<file path="config.mk">
export PLATFORM = ihp-sg13g2
export DESIGN_NAME = imem_loader
export DESIGN_NICKNAME = d
export VERILOG_FILES = /design/src/rtl/imem_loader.sv
export SDC_FILE = /design/constraint.sdc
export NUM_CORES = 1
export LEC_CHECK = 0
export BUFFER_PORTS_ARGS = -buffer_cell sg13g2_buf_4
export CAP_MARGIN = 20
export CORE_ASPECT_RATIO = 0.7
export CORE_MARGIN = 24
export CORE_UTILIZATION = 49
export DETAILED_ROUTE_END_ITERATION = 8
export GPL_ROUTABILITY_DRIVEN = 0
export GPL_TIMING_DRIVEN = 0
export HOLD_SLACK_MARGIN = 0.05
export PLACE_DENSITY = 0.85
export SLEW_MARGIN = 25
export SYNTH_ARGS = -nofsm -noshare
export SYNTH_HDL_FRONTEND = slang
export SYNTH_SLANG_ARGS = --single-unit
</file>
<file path="constraint.sdc">
create_clock -name clk -period 1 [get_ports clk]
set_clock_uncertainty 0.05 [all_clocks]
set_input_delay 0 -clock clk [delete_from_list [all_inputs] [get_ports clk]]
set_output_delay 0 -clock clk [all_outputs]
set_load 0.1 [all_outputs]
</file>
<file path="src/rtl/imem_loader.sv">
// imem_loader
//
// Writer side of the MIPS16 instruction memory. Accepts a program image as a
// byte stream (count byte N, 2N data bytes high-byte first, XOR checksum),
// assembles 16-bit instruction words and drives a registered write port into
// the instruction store. The CPU is held stalled until a complete image with
// a matching checksum is resident.
//
// Ports:
//   clk        : system clock, all state changes on the rising edge
//   rst_n      : asynchronous active-low reset
//   start      : one-cycle load request, honoured in IDLE, DONE and ERR only
//   byte_in    : stream byte
//   byte_valid : byte_in is valid
//   byte_ready : loader accepts a byte this cycle (decode of state only)
//   wr_en      : instruction store write strobe, one cycle per word
//   wr_addr    : word address of the write
//   wr_data    : instruction word of the write
//   cpu_hold   : stalls the PC / holds the CPU in reset while 1
//   done       : image loaded and verified (level)
//   error      : load failed (level)

module imem_loader #(
  parameter int WORDS  = 16,
  parameter int DATA_W = 16,
  parameter int ADDR_W = 4
) (
  input  logic              clk,
  input  logic              rst_n,
  input  logic              start,
  input  logic [7:0]        byte_in,
  input  logic              byte_valid,
  output logic              byte_ready,
  output logic              wr_en,
  output logic [ADDR_W-1:0] wr_addr,
  output logic [DATA_W-1:0] wr_data,
  output logic              cpu_hold,
  output logic              done,
  output logic              error
);

  typedef enum logic [2:0] {
    S_IDLE,
    S_COUNT,
    S_HI,
    S_LO,
    S_CHECK,
    S_DONE,
    S_ERR
  } state_t;

  localparam logic [7:0] WORDS_B = 8'(WORDS);

  state_t              state_reg;
  // One bit wider than the address so that N = WORDS is representable.
  logic [ADDR_W:0]     idx_reg;
  logic [ADDR_W:0]     n_reg;
  logic [7:0]          csum_reg;
  logic [7:0]          hi_reg;
  logic                wr_en_reg;
  logic [ADDR_W-1:0]   wr_addr_reg;
  logic [DATA_W-1:0]   wr_data_reg;
  logic                cpu_hold_reg;
  logic                done_reg;
  logic                error_reg;
  logic                accept;

  // Ready depends only on the state register, never on byte_valid.
  assign byte_ready = (state_reg == S_COUNT) || (state_reg == S_HI) ||
                      (state_reg == S_LO)    || (state_reg == S_CHECK);
  assign accept     = byte_ready && byte_valid;

  assign wr_en    = wr_en_reg;
  assign wr_addr  = wr_addr_reg;
  assign wr_data  = wr_data_reg;
  assign cpu_hold = cpu_hold_reg;
  assign done     = done_reg;
  assign error    = error_reg;

  always_ff @(posedge clk or negedge rst_n) begin
    if (!rst_n) begin
      state_reg    <= S_IDLE;
      idx_reg      <= '0;
      n_reg        <= '0;
      csum_reg     <= '0;
      hi_reg       <= '0;
      wr_en_reg    <= 1'b0;
      wr_addr_reg  <= '0;
      wr_data_reg  <= '0;
      cpu_hold_reg <= 1'b1;
      done_reg     <= 1'b0;
      error_reg    <= 1'b0;
    end else begin
      // Write strobe is a single-cycle pulse; address/data hold otherwise.
      wr_en_reg <= 1'b0;
      case (state_reg)
        S_IDLE, S_DONE, S_ERR: begin
          if (start) begin
            state_reg    <= S_COUNT;
            idx_reg      <= '0;
            csum_reg     <= '0;
            done_reg     <= 1'b0;
            error_reg    <= 1'b0;
            cpu_hold_reg <= 1'b1;
          end
        end
        S_COUNT: begin
          if (accept) begin
            if ((byte_in == 8'd0) || (byte_in > WORDS_B)) begin
              state_reg <= S_ERR;
              error_reg <= 1'b1;
            end else begin
              n_reg     <= byte_in[ADDR_W:0];
              state_reg <= S_HI;
            end
          end
        end
        S_HI: begin
          if (accept) begin
            hi_reg    <= byte_in;
            csum_reg  <= csum_reg ^ byte_in;
            state_reg <= S_LO;
          end
        end
        S_LO: begin
          if (accept) begin
            csum_reg    <= csum_reg ^ byte_in;
            wr_en_reg   <= 1'b1;
            wr_addr_reg <= idx_reg[ADDR_W-1:0];
            wr_data_reg <= DATA_W'({hi_reg, byte_in});
            idx_reg     <= idx_reg + 1'b1;
            // Compare against the pre-increment index.
            if (idx_reg == n_reg - 1'b1) begin
              state_reg <= S_CHECK;
            end else begin
              state_reg <= S_HI;
            end
          end
        end
        S_CHECK: begin
          if (accept) begin
            if (byte_in == csum_reg) begin
              state_reg    <= S_DONE;
              done_reg     <= 1'b1;
              cpu_hold_reg <= 1'b0;
            end else begin
              state_reg <= S_ERR;
              error_reg <= 1'b1;
            end
          end
        end
        default: begin
          state_reg <= S_IDLE;
        end
      endcase
    end
  end

endmodule

</file>
---- Yosys cells after proc, flatten, opt, wreduce, memory -nomap -nowiden ----
Cells that the tools add are included.
storage, ports and cells
  register bits after elaboration ......... 53
  word-level logic and storage cells ...... 84
operators by class
  $add $sub $neg .......................... 2
  order comparisons ....................... 1
  eq/ne operators ......................... 17
  mux-type cells .......................... 30
  bitwise logic cells ..................... 2
  reductions and logical operators ........ 21
operators by type and width
  cell                 count
  $mux 3               7
  $mux 8               2
  $pmux 8 s2           1
  $pmux 3 s5           1
  $mux 1               12
  $ne 2x2->1 const B   6
  $mux 5               2
  $pmux 5 s2           1
  $eq 3x3->1 const B   3
  $reduce_and 3->1     3
  $eq 8x8->1           1
  $gt 8x5->1 const B   1
  $logic_not 8->1      1
  $xor 8x8->8          1
  $eq 3x2->1 const B   2
  $ne 2x1->1 const B   3
  $reduce_and 6->1     1
  $reduce_bool 2->1    3
  $add 5x1->5 const B  1
  $eq 5x5->1           1
  $reduce_and 5->1     1
  $sub 5x1->5 const B  1
  $logic_or 1x1->1     4
  $pmux 1 s2           2
  other kinds (11)     12

---- Longest topological paths before layout ----
Gate-level depths: netlist of the first run.
  depth in word-level cells ............... 7
  depth in mapped cells ................... 7
  gate-level depth less buffers ........... 5

---- Worst setup path before layout of the first run ----
OpenSTA, ideal clock, no wires.
  kind .................................... register to output
  start ................................... register state_reg[0]
  end ..................................... output port byte_ready
  arrival ................................. 1.080 ns
  data required time ...................... 0.950 ns
  setup slack ............................. -0.130 ns
  stages on the path, launching flop included .. 4
  path through ............................ dfrbpq_1 buf_2 nor2_1 xnor2_1
between the ends
  cells in the longest elaborated chain, start to end .. 4
  elaborated cells between the ends (all ways) .. 7
  those cells by class .................... eq/ne: 4; reduce/logical: 3
RTL lines
  item                                             RTL line  text
  start, declared                                  54        state_t state_reg;
  start signal, assigned                           82        state_reg <= S_IDLE;
  start signal, assigned                           99        state_reg <= S_COUNT;
  start signal, assigned                           110       state_reg <= S_ERR;
  $eq 3x1->1 / $eq 3x2->1 (equally long branches)  69        assign byte_ready = (state_reg == S_COUNT) || (state_reg == S_HI) ||
  $logic_or 1x1->1 (2 in series)                   69
  $logic_or 1x1->1 *                               70        (state_reg == S_LO) || (state_reg == S_CHECK);
  end, declared                                    33        output logic byte_ready,
Mark *: on every way between the ends. The rest lies on a longest branch, timed or not.

---- Final worst setup path of the first run ----
  start ................................... register state_reg[2]
  end ..................................... register wr_data_reg[6], in the netlist wr_data[6]
between the ends
  cells in the longest elaborated chain, start to end .. 6
  elaborated cells between the ends (all ways) .. 9
  those cells by class .................... eq/ne: 4; reduce/logical: 5
RTL lines
  item                                             RTL line  text
  $eq 3x1->1 / $eq 3x2->1 (equally long branches)  69
  $logic_or 1x1->1 (2 in series)                   69
  $logic_or 1x1->1                                 70
  $logic_and 1x1->1                                71        assign accept = byte_ready && byte_valid;
  $reduce_and 2->1 (no line) *                     -
  end signal, assigned                             130       wr_data_reg <= DATA_W'({hi_reg, byte_in});
  end, declared                                    62        logic [DATA_W-1:0] wr_data_reg;
Marks and branches as above.
A chain may end at the register's enable or synchronous reset.

==> results of run 1 <==
cell type report:
type | count | area [µm²] | area share, %
flip-flops and latches | 53 | 2622 | 40.69
multi-input cells | 165 | 2014 | 31.26
repair buffers | 101 | 1415 | 21.97
plain buffers | 8 | 176.0 | 2.732
clock buffers | 13 | 159.7 | 2.478
inverters | 5 | 39.92 | 0.6195
clock inverters | 3 | 16.33 | 0.2534
metal layers:
layer	global-route usage [%]	part of all wire [%]	vias up
Metal5	0	0.19	-
Metal2	14.80	49	1017
Metal1	-	-	1085
Metal3	10.55	45	97
Metal4	0.1025	5.1	2
worst min-delay path by stage:
stage | to | startpoint | cells after the start | slack [ns]
final | idx_reg[0] | start | 4 | 0.07
after global routing | idx_reg[2] | start | 4 | 0.07
after floorplan | cpu_hold | rst_n | 0 | 0.05
after CTS | idx_reg[2] | start | 4 | 0.06
after detailed placement | state_reg[0] | byte_valid | 3 | 0.14
after global placement | state_reg[0] | byte_valid | 3 | 0.14
metrics by stage:
stage	util (%)	power (mW)	std cells
final	69.59	9.247	348
after global routing	69.59	9.570	348
after CTS	67.00	9.003	330
after detailed placement	57.71	7.715	283
after global placement	56.61	7.587	269
after floorplan	-	6.779	233
power by group:
| group | switching [mW] | total (mW) | internal, mW |
|---|---|---|---|
| registers | 0.376 | 4.36 | 3.98 |
| clock network | 0.494 | 0.881 | 0.386 |
| logic | 2.30 | 4.01 | 1.71 |
| total | 3.17 | 9.25 | 6.07 |
layout by cell type, fill, tap and decap left out, types with 6 or more instances in the layout:
cell and count:
xor2_1 8, buf_4 46, buf_16 6, dlygate4sd3_1 13, buf_1 43, inv_1 7
mux2_1 36, buf_8 11, nor2_1 17, o21ai_1 23, xnor2_1 8, nor2b_1 6
dfrbpq_2 14, nand2b_1 16, dfrbpq_1 39
worst min-delay path, stage by stage:
cell and delay [ns]:
buf_4 0.08, and2_2 0.13, buf_8 0.09, nor2_1 0.03
cells by family after synthesis:
| logic type | count (synthesis) |
|---|---|
| flip-flops | 53 |
| multiplexers | 36 |
| XOR/XNOR | 16 |
| AO/OA/AOI/OAI | 33 |
| buffers and inverters | 15 |
| AND/OR/NAND/NOR | 80 |
timing repair:
item | in CTS | in global routing
setup buffers | 20 | 19
gates cloned | 0 | 0
setup endpoints to repair | 53 | 51
resized for setup | 48 | 13
pin swaps | 20 | 9
hold endpoints to repair | 34 | 0
hold buffers | 13 | 0
==> impl_metrics.env, run 1 <==
export IMPL_peakVddDrop_v=0.01574
export IMPL_rows=21
export IMPL_end_kind="register"
export IMPL_synth_seq_area_share_pct=55.25
export IMPL_largest_reg_flops=16
export IMPL_rsz0062_at_grt="yes"
export IMPL_start_util_pct=50.75
export IMPL_crit_slowest_cell="dfrbpq_2"
export IMPL_reg2reg_depth=7
export IMPL_dp_hpwl_um=6435
export IMPL_status="finished with violations"
export IMPL_cts_sinks=53
export IMPL_slowest_delay_ns=0.21
export IMPL_synthSimpleGateAreaFrac_pct=16.02
export IMPL_routed_via_density=6.325
export IMPL_crit_path_end="wr_data[6]"
export IMPL_grt_max_degree=9
export IMPL_die_width_um=165.1
export IMPL_fill_cells=376
export IMPL_mappedNetlistArea_um2=4699
export IMPL_period_share_pct=112.0
export IMPL_wl_metal3_um=4749
export IMPL_worstMarginPinSlew_ns=0.2554
export IMPL_startpoint_type="register"
export IMPL_regToRegEndpoint="wr_data[6]"
export IMPL_cp_arrival_ns=1.20
export IMPL_root_buffer="buf_4"
export IMPL_grt_remaining_overflow=0
export IMPL_critical_path_startpoint="state_reg[2]"
export IMPL_placed_cell_area_um2=5343
export IMPL_synth_top_cell_area_share_pct=55.25
export IMPL_hold_path_class="input pin to register"
export IMPL_drv_slew=0
export IMPL_clk_pin_slew_ns=0.05
export IMPL_postRouteAntennaNets=0
export IMPL_r2r_setup_slack_ns=-0.12
export IMPL_slew_headroom_pct=89.81
export IMPL_htree_levels=3
export IMPL_p_leak_nw=241.8
export IMPL_drtPass1Iterations=5
export IMPL_cts_tree="built"
export IMPL_drt_total_wl_um=10490
export IMPL_drt_iter0_drc=181
export IMPL_grt_pass1_vias=2157
export IMPL_crit_type="register to register"
export IMPL_wirelength_metal2_um=5188
export IMPL_antenna_cells=0
export IMPL_layout_nets=355
export IMPL_die_area_um2=21450
export IMPL_crit_cells=7
export IMPL_cp_cell_sequence="nor2b_2 > buf_1 > and3_1 > buf_8 > buf_16 > buf_16 > mux2_1"
export IMPL_nWellTaps=0
export IMPL_fin_area_um2=6443
export IMPL_syn_avg_cell_area_um2=20.17
export IMPL_yosys_area_top_type="dfrbpq_1"
export IMPL_critical_path_top_delay_family="buffers and inverters"
export IMPL_max_cap_viol_count=0
export IMPL_setup_slack_ns=-0.1198
export IMPL_clock_latency_ns=0.24
export IMPL_p_per_area_nw_per_um2=1435
export IMPL_synth_compound_area_share_pct=6.830
export IMPL_required_ns=1.08
export IMPL_route_metal4_wl_um=530
export IMPL_area_growth_pct=37.10
export IMPL_io_buffer_count=36
export IMPL_die_h_um=129.9
export IMPL_clk_path_buf_depth=2
export IMPL_dp_slack_ns=-0.3590
export IMPL_drive_above_1_share_pct=29.02
export IMPL_num_vias=2201
export IMPL_drc_errors=0
export IMPL_violations="setup timing"
export IMPL_synth_mux_area_share_pct=13.90
export IMPL_ys_seq_elements=53
export IMPL_coreArea_um2=9259
export IMPL_synthCells=233
export IMPL_synth_comb_area_leader="simple AND/OR/NAND/NOR gates"
export IMPL_antenna_found_initial=0
export IMPL_ys_top_cells_by_area="dfrbpq_1 55%, mux2_1 14%, o21ai_1 4.4%"
export IMPL_ys_top_cells_by_count="53 x dfrbpq_1, 36 x mux2_1, 23 x o21ai_1"
export IMPL_min_period_ns=1.120
export IMPL_yosysMostFrequentCell="dfrbpq_1"
export IMPL_post_drt_wl_per_cell_um=30.14
export IMPL_synth_cell_types=32
export IMPL_worst_path_most_repeated_cell="buf_16"
export IMPL_synth_main_ff_cell="dfrbpq_1"
export IMPL_hold_worst_slack_ns=0.07147
export IMPL_drv_fanout=0
export IMPL_critPathMaxFanout=8
export IMPL_hold_viol=0
export IMPL_setup_tns_ns=-3.545
export IMPL_setup_viol=43
export IMPL_grt_first_pass_wirelength_um=15110
export IMPL_path_buf_inv=4
export IMPL_fmax_mhz=893.0
export IMPL_track_usage_pct=6.268
export IMPL_synthXorXnorAreaFrac_pct=4.942
export IMPL_reg2reg_from="state_reg[2]"
export IMPL_numCtsBuffers=9
export IMPL_ios=37
export IMPL_ys_warn_count=1
export IMPL_syn_num_nets=245
Note: power is estimated with default switching activity, not from simulation.
==> run 2, diff against run 1 <==
- ABC_AREA: default -> 1
==> impl_metrics.env, run 2 <==
export IMPL_wirelength_metal2_um=5618
export IMPL_drtPass1Iterations=4
export IMPL_layout_nets=409
export IMPL_io_buffer_count=36
export IMPL_routed_via_density=6.169
export IMPL_drive_above_1_share_pct=33.58
export IMPL_drt_iter0_drc=165
export IMPL_antenna_found_initial=0
export IMPL_largest_reg_flops=16
export IMPL_dp_slack_ns=-0.3873
export IMPL_placed_cells=326
export IMPL_critPathMaxFanout=5
export IMPL_grt_max_degree=9
export IMPL_clock_latency_ns=0.25
export IMPL_period_share_pct=126.3
export IMPL_route_metal4_wl_um=750
export IMPL_peakVddDrop_v=0.02089
export IMPL_numCtsBuffers=9
export IMPL_rsz0062_at_grt="yes"
export IMPL_p_leak_nw=199.0
export IMPL_slowest_delay_ns=0.22
export IMPL_min_period_ns=1.263
export IMPL_hold_viol=0
export IMPL_status="finished with violations"
export IMPL_required_ns=1.09
export IMPL_post_drt_wl_per_cell_um=28.65
export IMPL_drv_fanout=0
export IMPL_syn_avg_cell_area_um2=16.49
export IMPL_max_cap_viol_count=0
export IMPL_ys_top_cells_by_count="53 x dfrbpq_1, 41 x nand2_1, 38 x nor2_1"
export IMPL_grt_pass1_vias=2501
export IMPL_placed_cell_area_um2=5180
export IMPL_violations="setup timing"
export IMPL_coreArea_um2=8673
export IMPL_drt_total_wl_um=11520
export IMPL_postRouteAntennaNets=0
export IMPL_ys_warn_count=1
export IMPL_startpoint_type="register"
export IMPL_ys_seq_elements=53
export IMPL_antenna_cells=0
export IMPL_mappedNetlistArea_um2=4536
export IMPL_p_per_area_nw_per_um2=1580
export IMPL_setup_tns_ns=-7.533
export IMPL_start_util_pct=52.30
export IMPL_die_h_um=128.5
export IMPL_synth_cell_types=22
export IMPL_syn_num_nets=287
export IMPL_die_width_um=163.0
export IMPL_yosys_area_top_type="dfrbpq_1"
export IMPL_cp_arrival_ns=1.35
export IMPL_hold_path_class="input pin to register"
export IMPL_worst_path_most_repeated_cell="nand2_2"
export IMPL_setup_viol=52
export IMPL_yosysMostFrequentCell="dfrbpq_1"
export IMPL_clk_path_buf_depth=2
export IMPL_drv_slew=0
export IMPL_die_area_um2=20940
export IMPL_drc_errors=0
export IMPL_nWellTaps=0
export IMPL_synth_top_cell_area_share_pct=57.24
export IMPL_end_kind="register"
export IMPL_fin_area_um2=6608
export IMPL_worstMarginPinSlew_ns=0.2537
export IMPL_rows=20
export IMPL_root_buffer="buf_4"
export IMPL_htree_levels=3
export IMPL_grt_first_pass_wirelength_um=16570
export IMPL_synthCells=275
export IMPL_cts_tree="built"
export IMPL_area_growth_pct=45.68
export IMPL_clk_pin_slew_ns=0.06
export IMPL_most_common_layout_cells="47 x dfrbpq_1, 45 x buf_1, 45 x buf_4, 33 x nand2_1, 26 x o21ai_1"
export IMPL_crit_slowest_cell="dfrbpq_2"
export IMPL_grt_remaining_overflow=0
export IMPL_cp_cell_sequence="o21ai_1 > nand2_2 > nor2b_2 > nand2_2 > nand2_2 > nand2_2 > buf_1 > nor2_2 > nor2_1"
export IMPL_num_vias=2480
export IMPL_synth_main_ff_cell="dfrbpq_1"
export IMPL_slew_headroom_pct=89.88
export IMPL_total_power_mw=10.44
export IMPL_dp_hpwl_um=6934
export IMPL_fin_cells=402
export IMPL_cts_sinks=53
export IMPL_wl_metal3_um=5151
export IMPL_setup_slack_ns=-0.2626
export IMPL_fmax_mhz=792.0
export IMPL_final_common_cell="dfrbpq_1"
export IMPL_track_usage_pct=7.185
export IMPL_synth_seq_area_share_pct=57.24
export IMPL_ios=37
export IMPL_ys_top_cells_by_area="dfrbpq_1 57%, nand2_1 6.6%, nor2_1 6.1%"
export IMPL_crit_type="register to register"
run 2: changes by cell type after synthesis, sizes merged, moves of 13 or more:
cell	previous run	this run
nor2	21	40
mux2	36	8
inv	5	27
nand2	7	46
nand2b	17	4
a21oi	2	21
run 2: path summary, 6_finish.rpt:
path | cells after the start | end | start | slack, ns
min | 5 | state_reg[2] | byte_in[7] | 0.07
min in group asynchronous | 3 | state_reg[1] | rst_n | 0.41
max reg2reg | 9 | idx_reg[3] | state_reg[0] | -0.26
max | 9 | idx_reg[3] | state_reg[0] | -0.26
min reg2reg | 2 | wr_addr[0] | wr_addr[0] | 0.24
max in group asynchronous | 4 | idx_reg[0] | rst_n | 0.09
run 2: routing by layer:
metal / vias to the layer above / track usage (%) / part of all wire, %
Metal2: 1177 / 17.23 / 49
Metal3: 118 / 11.86 / 45
Metal5: - / 0 / 0
Metal4: 0 / 0.3336 / 6.5
Metal1: 1185 / - / -
run 2: kinds of logic after synthesis:
| logic type | synth area share (%) |
|---|---|
| buffers and inverters | 4.560 |
| AO/OA/AOI/OAI | 9.919 |
| XOR/XNOR | 3.840 |
| multiplexers | 3.200 |
| AND/OR/NAND/NOR | 21.24 |
| flip-flops | 57.24 |
run 2: repair_timing:
action / 4_1_cts / 5_1_grt
resized for setup: 63 / 43
hold buffers: 12 / 0
endpoints found under the hold margin: 32 / 0
endpoints found under the setup margin: 54 / 53
setup buffers: 37 / 13
pin swaps: 20 / 15
run 2: worst max-delay path: cells and delay by family (launching register included):
family	cells	cell delay (ns)
AO/OA/AOI/OAI	1	0.19
AND/OR/NAND/NOR	7	0.60
buffers and inverters	1	0.10
flip-flops	1	0.22
run 2: through the flow:
stage          hold WS, ns  util [%]
2_1_floorplan      0.04701         -
3_3_place_gp        0.1472     58.47
3_5_place_dp        0.1530     59.73
4_1_cts            0.06903     71.88
5_1_grt            0.05757     76.19
6_report           0.07471     76.19
run 2: cell type report:
type	instances	area [µm²]
sequential	53	2607
fill	316	2065
multi-input combinational	188	1909
timing repair buffer	112	1575
inverter	27	172.4
buffer	6	168.7
clock buffer	13	159.7
clock inverter	3	16.33
run 2: where the power goes:
group | internal [mW] | switching [mW]
Combinational | 2.01 | 3.11
Clock | 0.386 | 0.477
Sequential | 4.04 | 0.412
Total | 6.44 | 4.00
==> run 3, diff against run 2 <==
- HOLD_SLACK_MARGIN: 0.05 -> 0.08
==> impl_metrics.env, run 3 (synthesized netlist as in run 2, its figures left out) <==
export IMPL_status="finished with violations"
export IMPL_violations="setup timing"
export IMPL_comb_power_share_pct=49.8
export IMPL_drt_total_wl_um=12000
export IMPL_p_per_area_nw_per_um2=1595
export IMPL_power_frac_seq_pct=42.1
export IMPL_final_common_cell="dfrbpq_1"
export IMPL_cp_arrival_ns=1.36
export IMPL_r2r_setup_slack_ns=-0.29
export IMPL_clock_latency_ns=0.25
export IMPL_postRouteAntennaNets=0
export IMPL_routed_via_density=6.220
export IMPL_p_leak_nw=196.1
export IMPL_dp_hpwl_um=6934
export IMPL_p_clk_share_pct=8.1
export IMPL_die_h_um=128.5
export IMPL_ios=37
export IMPL_peakVddDrop_v=0.02289
export IMPL_num_vias=2513
export IMPL_grt_max_degree=9
export IMPL_reg2reg_from="state_reg[1]"
export IMPL_worstMarginPinSlew_ns=0.2670
export IMPL_critical_path_startpoint="state_reg[1]"
export IMPL_start_util_pct=52.30
export IMPL_placed_cells=326
export IMPL_crit_type="register to register"
export IMPL_layout_nets=411
export IMPL_slowest_delay_ns=0.22
export IMPL_crit_slowest_cell="dfrbpq_2"
export IMPL_drive_above_1_share_pct=32.92
export IMPL_post_drt_wl_per_cell_um=29.69
export IMPL_end_kind="register"
export IMPL_hold_viol=0
export IMPL_fill_cells=317
export IMPL_htree_levels=3
export IMPL_drtPass1Iterations=4
export IMPL_grt_remaining_overflow=0
export IMPL_coreArea_um2=8673
export IMPL_die_width_um=163.0
export IMPL_required_ns=1.08
export IMPL_wl_metal3_um=5155
export IMPL_grt_first_pass_wirelength_um=16570
export IMPL_drv_slew=0
export IMPL_critical_path_top_delay_family="simple AND/OR/NAND/NOR gates"
export IMPL_cts_sinks=53
export IMPL_largest_reg_flops=16
export IMPL_rows=20
export IMPL_max_cap_viol_count=0
export IMPL_fin_cells=404
export IMPL_io_buffer_count=36
export IMPL_intPower_mw=6.554
export IMPL_worst_path_most_repeated_cell="nor2_1"
export IMPL_critPathMaxFanout=5
export IMPL_crit_cells=9
export IMPL_track_usage_pct=7.204
export IMPL_grt_pass1_vias=2532
export IMPL_crit_path_end="error"
export IMPL_regToRegEndpoint="error"
export IMPL_hold_path_class="input pin to register"
export IMPL_top_layer="Metal5"
export IMPL_path_buf_inv=2
export IMPL_dp_slack_ns=-0.3873
export IMPL_rsz0062_at_grt="yes"
export IMPL_setup_slack_ns=-0.2866
export IMPL_nWellTaps=0
export IMPL_drc_errors=0
export IMPL_most_common_layout_cells="47 x dfrbpq_1, 46 x buf_4, 44 x buf_1, 36 x nand2_1, 26 x o21ai_1"
export IMPL_wirelength_metal2_um=5736
export IMPL_area_growth_pct=47.20
export IMPL_numCtsBuffers=9
export IMPL_startpoint_type="register"
export IMPL_drv_fanout=0
export IMPL_setup_viol=53
export IMPL_switching_share_pct=38.45
export IMPL_cp_cell_sequence="buf_1 > buf_1 > nor3_1 > nor2_1 > nor2_1 > nor2_1 > nor2_1 > nand3_1 > a21oi_1"
export IMPL_antenna_found_initial=0
export IMPL_slew_headroom_pct=89.35
export IMPL_root_buffer="buf_4"
export IMPL_p_switching_mw=4.094
export IMPL_min_period_ns=1.287
export IMPL_antenna_cells=0
export IMPL_fmax_mhz=777.2
export IMPL_reg2reg_depth=9
export IMPL_drt_iter0_drc=153
export IMPL_clk_path_buf_depth=2
export IMPL_route_metal4_wl_um=1102
export IMPL_period_share_pct=128.7
export IMPL_clk_pin_slew_ns=0.06
export IMPL_cts_tree="built"
export IMPL_die_area_um2=20940
## run 3: cell count changes in the layout (fill, tap and decap cells not counted), sizes merged
cell / previous run / this run
dlygate4sd3: 12 / 13
buf: 119 / 120
## run 3: worst min path at each step
stage	cells past startpoint	end	start
floorplan	0	cpu_hold	rst_n
global placement	3	wr_data[5]	byte_in[5]
detailed placement	3	wr_data[7]	byte_in[7]
CTS	5	state_reg[0]	byte_valid
global route	5	state_reg[0]	byte_valid
finish	5	state_reg[0]	byte_valid
## run 3: layer usage
metal	track usage [%]	vias to the layer above
Metal5	0	-
Metal4	0.7783	2
Metal3	11.89	135
Metal2	16.83	1184
Metal1	-	1192
## run 3: tightest hold or removal path: stages
cell and delay [ns]:
buf_4 0.06, inv_1 0.09, nand2_2 0.10, nand2_2 0.06, a22oi_1 0.07
## run 3: power groups by stage
stage | registers [mW] | clock network [mW] | logic, mW
2_1_floorplan | 5.68 | 0 | 1.42
3_3_place_gp | 4.40 | 0 | 3.60
3_5_place_dp | 4.44 | 0 | 3.75
4_1_cts | 4.42 | 0.863 | 4.57
5_1_grt | 4.54 | 0.953 | 5.61
6_report | 4.48 | 0.861 | 5.31
## run 3: per-stage QoR
step                      instance area [µm²]  TNS [ns]  util, %  total power, mW  hold WS (ns)
after floorplan                          4549    -4.342        -            7.103       0.04701
after global placement                   5071    -6.282    58.47            8.002        0.1472
after detailed placement                 5180    -11.77    59.73            8.190        0.1530
after CTS                                6251    -1.990    72.07            9.851       0.08955
after global routing                     6677    -9.137    76.99            11.10        0.1192
final                                    6677    -6.477    76.99            10.65        0.1169
## run 3: repair_timing
item	4_1_cts	5_1_grt
setup buffers	37	15
setup endpoints to repair	54	53
pin swaps	20	16
endpoints found under the hold margin	38	0
resized for setup	63	43
hold buffers	13	0
## run 3: area by class of cell
| class | instances | area, µm² | share of cell area, % |
|---|---|---|---|
| Buffer | 6 | 190.5 | 2.853 |
| Clock buffer | 13 | 159.7 | 2.391 |
| Clock inverter | 3 | 16.33 | 0.2446 |
| Inverter | 27 | 168.7 | 2.527 |
| Multi-Input combinational cell | 188 | 1898 | 28.42 |
| Sequential cell | 53 | 2607 | 39.05 |
| Timing Repair Buffer | 114 | 1637 | 24.51 |
